===== src/rtl/ldl_piso_serializer_if.sv =====
// ldl_piso_serializer_if: word-in / beat-out handshake bundle for the serializer.
interface ldl_piso_serializer_if #(
    parameter int WIDTH = 8,
    parameter int LEVEL = 4
);
    logic                   in_valid;
    logic                   in_ready;
    logic [LEVEL*WIDTH-1:0] in_data;
    logic                   out_valid;
    logic                   out_ready;
    logic [WIDTH-1:0]       out_data;
    logic                   out_last;
    logic                   busy;

    modport master (
        output in_valid, in_data, out_ready,
        input  in_ready, out_valid, out_data, out_last, busy
    );

    modport slave (
        input  in_valid, in_data, out_ready,
        output in_ready, out_valid, out_data, out_last, busy
    );
endinterface


===== src/rtl/ldl_piso_serializer.sv =====
// ldl_piso_serializer: splits a LEVEL*WIDTH-bit word into LEVEL WIDTH-bit beats.
module ldl_piso_serializer #(
    parameter int WIDTH     = 8,
    parameter int LEVEL     = 4,
    parameter bit MSB_FIRST = 1'b1
) (
    input logic clk,
    input logic rst,
    ldl_piso_serializer_if.slave bus
);
    localparam int W  = LEVEL * WIDTH;
    localparam int CW = LEVEL > 1 ? $clog2(LEVEL) : 1;
    localparam logic [CW-1:0] LAST_CNT = CW'(LEVEL - 1);
    localparam logic [0:0] EMPTY   = 1'b0;
    localparam logic [0:0] SENDING = 1'b1;

    logic [0:0]    state;
    logic [W-1:0]  sreg;
    logic [CW-1:0] cnt;
    logic          last;
    logic          load;
    logic          fire;

    assign load          = bus.in_valid & bus.in_ready;
    assign fire          = state == SENDING & bus.out_ready;
    // A word can enter while the final beat of the previous one leaves.
    assign bus.in_ready  = state == EMPTY | (bus.out_ready & last);
    assign bus.out_valid = state == SENDING;
    assign bus.busy      = state == SENDING;
    assign bus.out_last  = last;
    assign bus.out_data  = MSB_FIRST ? sreg[W-1 -: WIDTH] : sreg[WIDTH-1:0];

    always_ff @(posedge clk) begin
        if (rst) begin
            state <= EMPTY;
            sreg  <= '0;
            cnt   <= '0;
            last  <= 1'b0;
        end else if (load) begin
            state <= SENDING;
            sreg  <= bus.in_data;
            cnt   <= '0;
            last  <= LEVEL == 1;
        end else if (fire) begin
            if (last) begin
                state <= EMPTY;
                last  <= 1'b0;
            end else begin
                sreg <= MSB_FIRST ? sreg << WIDTH : sreg >> WIDTH;
                cnt  <= cnt + 1'b1;
                last <= cnt == LAST_CNT - 1'b1;
            end
        end
    end
endmodule


===== src/flat_wrapper.sv =====
// flat-port wrapper written by rule: the top's interface ports become plain ports
module ldl_piso_serializer_flat 
#(
    parameter int WIDTH     = 8,
    parameter int LEVEL     = 4,
    parameter bit MSB_FIRST = 1'b1
)
  (clk, rst, bus_in_valid, bus_in_data, bus_out_ready, bus_in_ready, bus_out_valid, bus_out_data, bus_out_last, bus_busy);
  ldl_piso_serializer_if #(.WIDTH(WIDTH), .LEVEL(LEVEL)) bus_i ();
  input logic clk;
  input logic rst;
  input wire logic [$bits(bus_i.in_valid)-1:0] bus_in_valid;
  input wire logic [$bits(bus_i.in_data)-1:0] bus_in_data;
  input wire logic [$bits(bus_i.out_ready)-1:0] bus_out_ready;
  output wire logic [$bits(bus_i.in_ready)-1:0] bus_in_ready;
  output wire logic [$bits(bus_i.out_valid)-1:0] bus_out_valid;
  output wire logic [$bits(bus_i.out_data)-1:0] bus_out_data;
  output wire logic [$bits(bus_i.out_last)-1:0] bus_out_last;
  output wire logic [$bits(bus_i.busy)-1:0] bus_busy;
  assign bus_i.in_valid = bus_in_valid;
  assign bus_i.in_data = bus_in_data;
  assign bus_i.out_ready = bus_out_ready;
  assign bus_in_ready = bus_i.in_ready;
  assign bus_out_valid = bus_i.out_valid;
  assign bus_out_data = bus_i.out_data;
  assign bus_out_last = bus_i.out_last;
  assign bus_busy = bus_i.busy;
  ldl_piso_serializer #(.WIDTH(WIDTH), .LEVEL(LEVEL), .MSB_FIRST(MSB_FIRST)) u_core (.clk(clk), .rst(rst), .bus(bus_i));
endmodule

===== config.mk =====
export PLATFORM = asap7
export DESIGN_NAME = ldl_piso_serializer_flat
export DESIGN_NICKNAME = d
export VERILOG_FILES = /design/src/rtl/ldl_piso_serializer_if.sv /design/src/rtl/ldl_piso_serializer.sv /design/src/flat_wrapper.sv
export SDC_FILE = /design/constraint.sdc
export NUM_CORES = 1
export LEC_CHECK = 0
export BUFFER_PORTS_ARGS = -buffer_cell BUFx2_ASAP7_75t_R
export CAP_MARGIN = 0
export CORE_AREA = 1 1 8.9 8.3
export CORNER = WC
export DETAILED_ROUTE_END_ITERATION = 8
export DIE_AREA = 0 0 9.9 9.3
export PLACE_DENSITY_LB_ADDON = 0.15
export SLEW_MARGIN = 25
export SYNTH_ARGS = -nofsm -noshare
export SYNTH_HDL_FRONTEND = slang
export SYNTH_SLANG_ARGS = --single-unit

===== constraint.sdc =====
# times in ps, capacitances in fF
create_clock -name clk -period 480 [get_ports clk]
set_input_delay 48 -clock clk [delete_from_list [all_inputs] [get_ports clk]]
set_output_delay 48 -clock clk [all_outputs]
set_load 5 [all_outputs]

==> results.cfg, run 1 <==
[drt]
drc = 0
viasPerCell = 6.10
routed_wl_um = 450
vias = 1813
drtIter0Drc = 35
routedWlPerCell_um = 1.52
drtPass1Iterations = 2
m4_length_um = 33
wl_m3_um = 212
final_antenna_net_count = 0
wirelength_m2_um = 173

[final_layout]
syn_to_final_growth_pct = 14.0
multi_input_area_sq_um = 11.4
diodes = 0
layout_commonest_cell = BUFx2
mostFrequentLayoutCells = BUFx2, NAND2x1, DFFHQNx1, AO32x1, INVx1
drive_gt1_frac = 0.404
final_nets = 280
regArea_sq_um = 10.5
fillerInstances = 308

[power]
swShare = 0.281
finalPower_mw = 0.147
p_leak_nw = 322
pwr-share-comb = 0.207
cellPowerDensity_nw_per_um2 = 4870
cell_internal_pwr_mw = 0.106
p_seq_frac = 0.546
peakVddDrop_mv = 1.08
power.switching_mw = 0.0414
clock_power_share = 0.247

[clock_network]
tritoncts = done
cts_htree_levels = 2
cts_made_buffers = 5
cts.sinks = 36
cts_setup_buffers = 0
cts-root-buf = BUFx2
cts.clk_slew.worst_paths_ps = 51
cts_buffer_depth = 2
clock_latency_ps = 76

[setup_path]
crit_type = flop to flop
arrival_ps = 462
path_cells = INVx3 -> AO21x1 -> AND3x1 -> BUFx2 -> AO32x1
crit_buf_inv = 2
slowest_delay_ps = 105
worst_setup_path_end_kind = flop
cp.required_ps = 534
path_delay_family = compound AO/OA/AOI/OAI gates
crit_slowest_cell = DFFHQNx1
path_max_fanout = 24
cp-start-kind = flop

[global_route]
grt_pass1_vias = 1876
grt_start_max_net_pins = 33
grt_pass1_wl_um = 768
overflow = 0
grt_use_total = 0.0635

[yosys]
synth-seq-cells = 36
synth_cells = 208
synth_cell_types = 19
syn_area_per_cell_sq_um = 0.128
syn-num-nets = 244
synth-async-reset-ratio = 0
yosysWarnings = 1
ys_seq_area_frac = 0.395
netlist.top_cell.by_area = DFFHQNx1
synth_area_leaders = DFFHQNx1, NAND2x1, AO32x1
ys.flop_type = DFFHQNx1
yosys.area.top_type_share = 0.395
syn_area_sq_um = 26.6

[timing]
finalSetupTns_ps = 0
rsz0062_at_grt = false
clock_skew_ps = 7.35
drv_slew = 0
fmax_ghz = 2.45
finalCriticalPeriod_ps = 409
setup_viol = 0
tightest_slew_ps = 174
finalHoldViolCount = 0
fin_crit_sh = 0.851
max_slew_margin = 0.456

[die]
dieWidth_um = 9.90
die_area_sq_um = 92.1
row_count = 26
coreArea_sq_um = 55.0
dieHeight_um = 9.30
pin_count = 48
start_util = 0.484

[outcome]
status = completed

[placed_design]
io_buffers = 47
gp_congestion = 0.530
dp_hpwl_um = 315

[hold_path]
hold_class = primary input to flop

[run]
drv_cap = 0
==> Yosys cell counts (2+ instances only) <==
cell type,n
AOI211x1,8
OR3x1,2
OA21x2,10
AO32x1,24
BUFx6f,3
INVx1,12
NAND2x1,48
AND3x1,11
AOI21x1,2
BUFx2,21
BUFx3,24
DFFHQNx1,36
==> worst reg2reg max path, stage delays in order, from the launching register on <==
cell and delay (ps):
DFFHQNx1 105, INVx3 23, AO21x1 71, AND3x1 51, BUFx2 72, AO32x1 66
==> cell type report <==
type	count	area share
clock buffers	8	0.0207
well taps	52	0.0500
inverters	14	0.0217
repair buffers	77	0.186
multi-input cells	110	0.375
flip-flops and latches	36	0.346
==> stage by stage <==
step           hold WS [ps]  utilization  worst slack, ps  cell area (sq um)  std cells
6_report               2.73        0.551             71.4               30.3        297
3_3_place_gp           70.6        0.507             93.5               27.8        264
5_1_grt                2.24        0.551             62.9               30.3        297
3_5_place_dp           71.1        0.507             86.0               27.8        264
2_1_floorplan          39.3            -              105               26.6        208
4_1_cts                1.78        0.551             78.0               30.3        297
==> metal layers <==
metal	vias to the layer above	global-route usage	part of all wire
M1	751	-	-
M2	937	0.130	0.38
M3	89	0.124	0.47
M4	36	0.0259	0.073
M5	0	0.0317	0.067
M6	0	0	0
M7	-	0	0
==> state kept, by name (all words and copies together), names as in the netlist <==
register and count:
u_core.bus.busy 1, u_core.bus.out_last 1, u_core.cnt 2, u_core.sreg 32
==> power by group through the flow <==
stage | logic [mW] | clock network [mW] | registers [mW]
after floorplan | 0.0284 | 0 | 0.0831
after global placement | 0.0276 | 0 | 0.0834
after detailed placement | 0.0279 | 0 | 0.0835
after CTS | 0.0307 | 0.0367 | 0.0806
after global routing | 0.0322 | 0.0384 | 0.0809
final | 0.0305 | 0.0364 | 0.0806
==> kinds of logic (layout without fill, tap and decap cells) <==
logic type	after synthesis	after routing	share of synthesized area
AOI/OAI and AO/OA	46	46	0.213
buffers and inverters	62	99	0.178
and+or+nand+nor	63	63	0.208
xor gates and xnor gates	1	1	0.00603
DFF	36	36	0.395
==> what timing repair did <==
action | CTS | global route
hold endpoints to repair | 25 | 0
gates resized for setup | 0 | 0
hold buffers | 25 | 0
==> worst paths after layout <==
check | startpoint | endpoint | slack (ps) | depth (start not counted)
min reg2reg | u_core.sreg[7] | u_core.sreg[15] | 107 | 2
max reg2reg | u_core.bus.out_last | u_core.sreg[9] | 71 | 5
min | rst | u_core.bus.busy | 3 | 3
max | u_core.bus.out_last | u_core.sreg[9] | 71 | 5
Power figures use the tool's default switching activity.
==> inputs of run 2 (changes only) <==
- CORE_AREA: 1 1 8.9 8.3 -> 1 1 8.5 8
- DIE_AREA: 0 0 9.9 9.3 -> 0 0 9.5 9
- RECOVER_POWER: default -> 100
==> run 2 against run 1 <==
Against the previous run:
- cell area down 0.14%
- flip-flop and latch count unchanged
- clock skew up 0.34 ps
- clock power down 2%
- sequential share of layout area up 0.050 points
- sequential power about the same
- maximum frequency down 8.1%
==> results.cfg, run 2 (synthesized netlist as in run 1, its figures left out) <==
[outcome]
status = completed

[setup_path]
path_max_fanout = 16
crit_slowest_cell = DFFHQNx1
crit_buf_inv = 3
path_cells = INVx3 -> AO21x1 -> BUFx2 -> BUFx2
path_delay_family = buffers and inverters
slowest_delay_ps = 104
crit_type = flop to primary output
r2r-start = u_core.bus.busy
worst_setup_path_end_kind = primary output
reg2reg_depth = 5
crit_top_cell = BUFx2
cp-start-kind = flop
r2r_end = u_core.sreg[20]
arrival_ps = 397
reg2reg_slack_ps = 82
cp.required_ps = 432

[die]
dieWidth_um = 9.50
row_count = 25
dieHeight_um = 9
coreArea_sq_um = 50.3
start_util = 0.528
pin_count = 48
die_area_sq_um = 85.5

[placed_design]
gp_congestion = 0.504
post-place-ws_ps = 113
place_area_sq_um = 27.9
dp_hpwl_um = 320
io_buffers = 47

[hold_path]
hold_path_depth = 3
hold_end = u_core.bus.busy
hold_class = primary input to flop
holdCritStartpoint = rst

[power]
cell_internal_pwr_mw = 0.105
power.switching_mw = 0.0410
peakVddDrop_mv = 0.919
pwr-share-comb = 0.208
cellPowerDensity_nw_per_um2 = 4850
p_leak_nw = 322
swShare = 0.279
p_seq_frac = 0.548
clock_power_share = 0.244

[drt]
drtIter0Drc = 29
drc = 0
vias = 1800
routed_wl_um = 451
final_antenna_net_count = 0
routedWlPerCell_um = 1.53
viasPerCell = 6.10
drtPass1Iterations = 3

[final_layout]
drive_gt1_frac = 0.400
diodes = 0
mostFrequentLayoutCells = BUFx2, NAND2x1, DFFHQNx1, AO32x1, INVx1
final_util = 0.601
largestRegisters = u_core.sreg (32), u_core.cnt (2)
final_nets = 281
top_register = u_core.sreg
syn_to_final_growth_pct = 13.8
largest_register_ffs = 32
fin_area_sq_um = 30.3
layout_commonest_cell = BUFx2

[timing]
rsz0062_at_grt = false
fmax_ghz = 2.25
tightest_slew_ps = 149
fin_crit_sh = 0.927
setup_ws_ps = 35.3
drv_slew = 0
finalSetupTns_ps = 0
finalHoldViolCount = 0
max_slew_margin = 0.536
clock_skew_ps = 7.69
setup_viol = 0
worst_hold_slack_ps = 6.56
finalCriticalPeriod_ps = 445

[clock_network]
cts-root-buf = BUFx2
cts_resized = 0
cts.sinks = 36
cts_htree_levels = 2
clock_latency_ps = 77
cts_made_buffers = 5
tritoncts = done
cts.clk_slew.worst_paths_ps = 46
cts_buffer_depth = 2

[global_route]
grt_use_total = 0.0707
grt_pass1_vias = 1825
grt_start_max_net_pins = 28
grt_pass1_wl_um = 770
overflow = 0

[run]
drv_cap = 0
run 2: cell count changes in the layout (fill, tap and decap cells not counted):
cell,delta
INVx2,-1
INVx1,+1
BUFx4f,+1
BUFx3,-1
run 2: layout make-up:
cell class	instances	area, sq um
Sequential cell	36	10.5
Clock buffer	7	0.598
Multi-Input combinational cell	110	11.4
Timing Repair Buffer	78	5.70
Inverter	14	0.642
Fill cell	287	20.0
Tap cell	50	1.46
run 2: through the flow:
stage	instances	power [mW]
final	295	0.147
after global routing	295	0.151
after CTS	295	0.148
after detailed placement	263	0.111
after global placement	263	0.111
after floorplan	208	0.111
run 2: how the worst max path moves through the flow:
stage,from,end,cells past startpoint
after floorplan,u_core.bus.out_last,u_core.sreg[24],7
after global routing,u_core.bus.out_last,bus_in_ready,4
after CTS,u_core.bus.out_last,bus_in_ready,4
after global placement,u_core.bus.busy,u_core.sreg[31],5
final,u_core.bus.out_last,bus_in_ready,4
after detailed placement,u_core.bus.out_last,u_core.sreg[19],5
run 2: per-layer routing:
layer,part of all wire,GRT usage,routed length (um),vias to the layer above
M3,0.49,0.143,222,79
M5,0.058,0.0303,26,0
M6,0,0,0,0
M7,0,0,0,-
M2,0.38,0.142,170,934
M4,0.071,0.0301,32,35
M1,-,-,-,752
run 2: power by group through the flow:
stage / sequential [mW] / combinational, mW / clock [mW]
3_3_place_gp: 0.0834 / 0.0276 / 0
5_1_grt: 0.0809 / 0.0322 / 0.0382
3_5_place_dp: 0.0835 / 0.0279 / 0
4_1_cts: 0.0806 / 0.0306 / 0.0364
2_1_floorplan: 0.0831 / 0.0284 / 0
6_report: 0.0805 / 0.0305 / 0.0358
run 2: worst min-delay path: stages:
cell and delay (ps):
BUFx2 19, BUFx2 28, AOI21x1 13
run 2: timing repair:
item	in CTS	in global routing
hold buffers	25	0
hold endpoints to repair	25	0
endpoints found under the setup margin	0	0
setup buffers	0	0
==> inputs of run 3 (changes only) <==
- REMOVE_ABC_BUFFERS: default -> 1
==> run 3 against run 2 <==
Against the previous run:
- power up 8.3%
- largest power group unchanged
- non-clock buffer count up 1
- clock skew down 0.96 ps
- largest cell class unchanged
- final cell count up 0.68%
- utilization up 0.84 points
==> results.cfg, run 3 (synthesized netlist as in run 1, its figures left out) <==
[timing]
fin_crit_sh = 0.903
drv_slew = 0
worst_hold_slack_ps = 18.0
tightest_slew_ps = 259
max_slew_margin = 0.190
rsz0062_at_grt = false
fmax_ghz = 2.31
clock_skew_ps = 6.73
finalSetupTns_ps = 0
finalCriticalPeriod_ps = 433
setup_viol = 0
finalHoldViolCount = 0

[power]
p_leak_nw = 332
finalPower_mw = 0.159
cellPowerDensity_nw_per_um2 = 5180
peakVddDrop_mv = 1.34

[clock_network]
cts_htree_levels = 2
cts-root-buf = BUFx2
clock_latency_ps = 78
cts_setup_buffers = 0
cts_made_buffers = 5
cts_buffer_depth = 2
tritoncts = done
cts.clk_slew.worst_paths_ps = 53
cts.sinks = 36

[final_layout]
largest_register_ffs = 32
syn_to_final_growth_pct = 15.4
regArea_sq_um = 10.5
top_register = u_core.sreg
layout_commonest_cell = BUFx2
diodes = 0
largestRegisters = u_core.sreg (32), u_core.cnt (2)
fillerInstances = 278
fin_area_sq_um = 30.7
drive_gt1_frac = 0.405
mostFrequentLayoutCells = BUFx2, NAND2x1, DFFHQNx1, AO32x1, INVx1
final_util = 0.610
final_nets = 282
multi_input_area_sq_um = 11.4

[drt]
vias = 1825
routed_wl_um = 438
viasPerCell = 6.14
drc = 0
top_layer = M5
wirelength_m2_um = 165
m4_length_um = 41
drtIter0Drc = 23
routedWlPerCell_um = 1.47
final_antenna_net_count = 0
drtPass1Iterations = 3
wl_m3_um = 207

[global_route]
grt_pass1_vias = 1808
grt_use_total = 0.0666
grt_pass1_wl_um = 723
grt_start_max_net_pins = 34
overflow = 0

[setup_path]
crit_start = u_core.bus.out_last
cp-start-kind = flop
crit_type = flop to primary output
reg2reg_slack_ps = 47
r2r-start = u_core.bus.busy
path_max_fanout = 18
worst_setup_path_end_kind = primary output
cp.required_ps = 432
arrival_ps = 385

[die]
die_area_sq_um = 85.5
dieWidth_um = 9.50
dieHeight_um = 9
coreArea_sq_um = 50.3
pin_count = 48
start_util = 0.528
row_count = 25

[run]
drv_cap = 0

[hold_path]
hold_class = primary input to flop
holdCritStartpoint = bus_in_data[12]

[outcome]
status = completed

[placed_design]
place_area_sq_um = 27.9
dp_hpwl_um = 316
io_buffers = 47
gp_congestion = 0.513
## run 3: final cells by class
cell class,instances,area share
well taps,50,0.0475
repair buffers,79,0.190
multi-input cells,110,0.370
clock buffers,8,0.0290
inverters,14,0.0209
flip-flops and latches,36,0.342
## run 3: what timing repair did
item,CTS,global route
setup endpoints to repair,0,0
resized for setup,0,0
endpoints found under the hold margin,25,1
hold buffers,25,1
## run 3: final timing paths
check                           cells past startpoint              end
worst max-delay path                                4     bus_in_ready
worst min-delay path                                3  u_core.sreg[12]
worst max register to register                      5    u_core.cnt[0]
worst min register to register                      2  u_core.sreg[12]
## run 3: critical path, cell delays in order (launching register included)
cell,delay [ps]
DFFHQNx1,104
INVx3,23
AO21x1,40
BUFx2,76
BUFx2,65
## run 3: metrics by stage
stage | instances | worst slack [ps]
2_1_floorplan | 160 | -64.8
4_1_cts | 296 | 41.9
5_1_grt | 297 | 20.7
3_3_place_gp | 263 | 106
6_report | 297 | 46.5
3_5_place_dp | 263 | 99.9
## run 3: metal layers
layer  track usage  vias to the layer above
M1               -                      755
M2           0.137                      950
M3           0.123                       87
M4          0.0369                       33
M5          0.0303                        0
M6               0                        0
M7               0                        -
## run 3: where the power goes
group | internal, mW | leakage, nW | total (mW) | switching, mW
sequential | 0.0763 | 98.4 | 0.0805 | 0.00404
clock | 0.0249 | 15.1 | 0.0474 | 0.0224
combinational | 0.0155 | 218 | 0.0311 | 0.0154
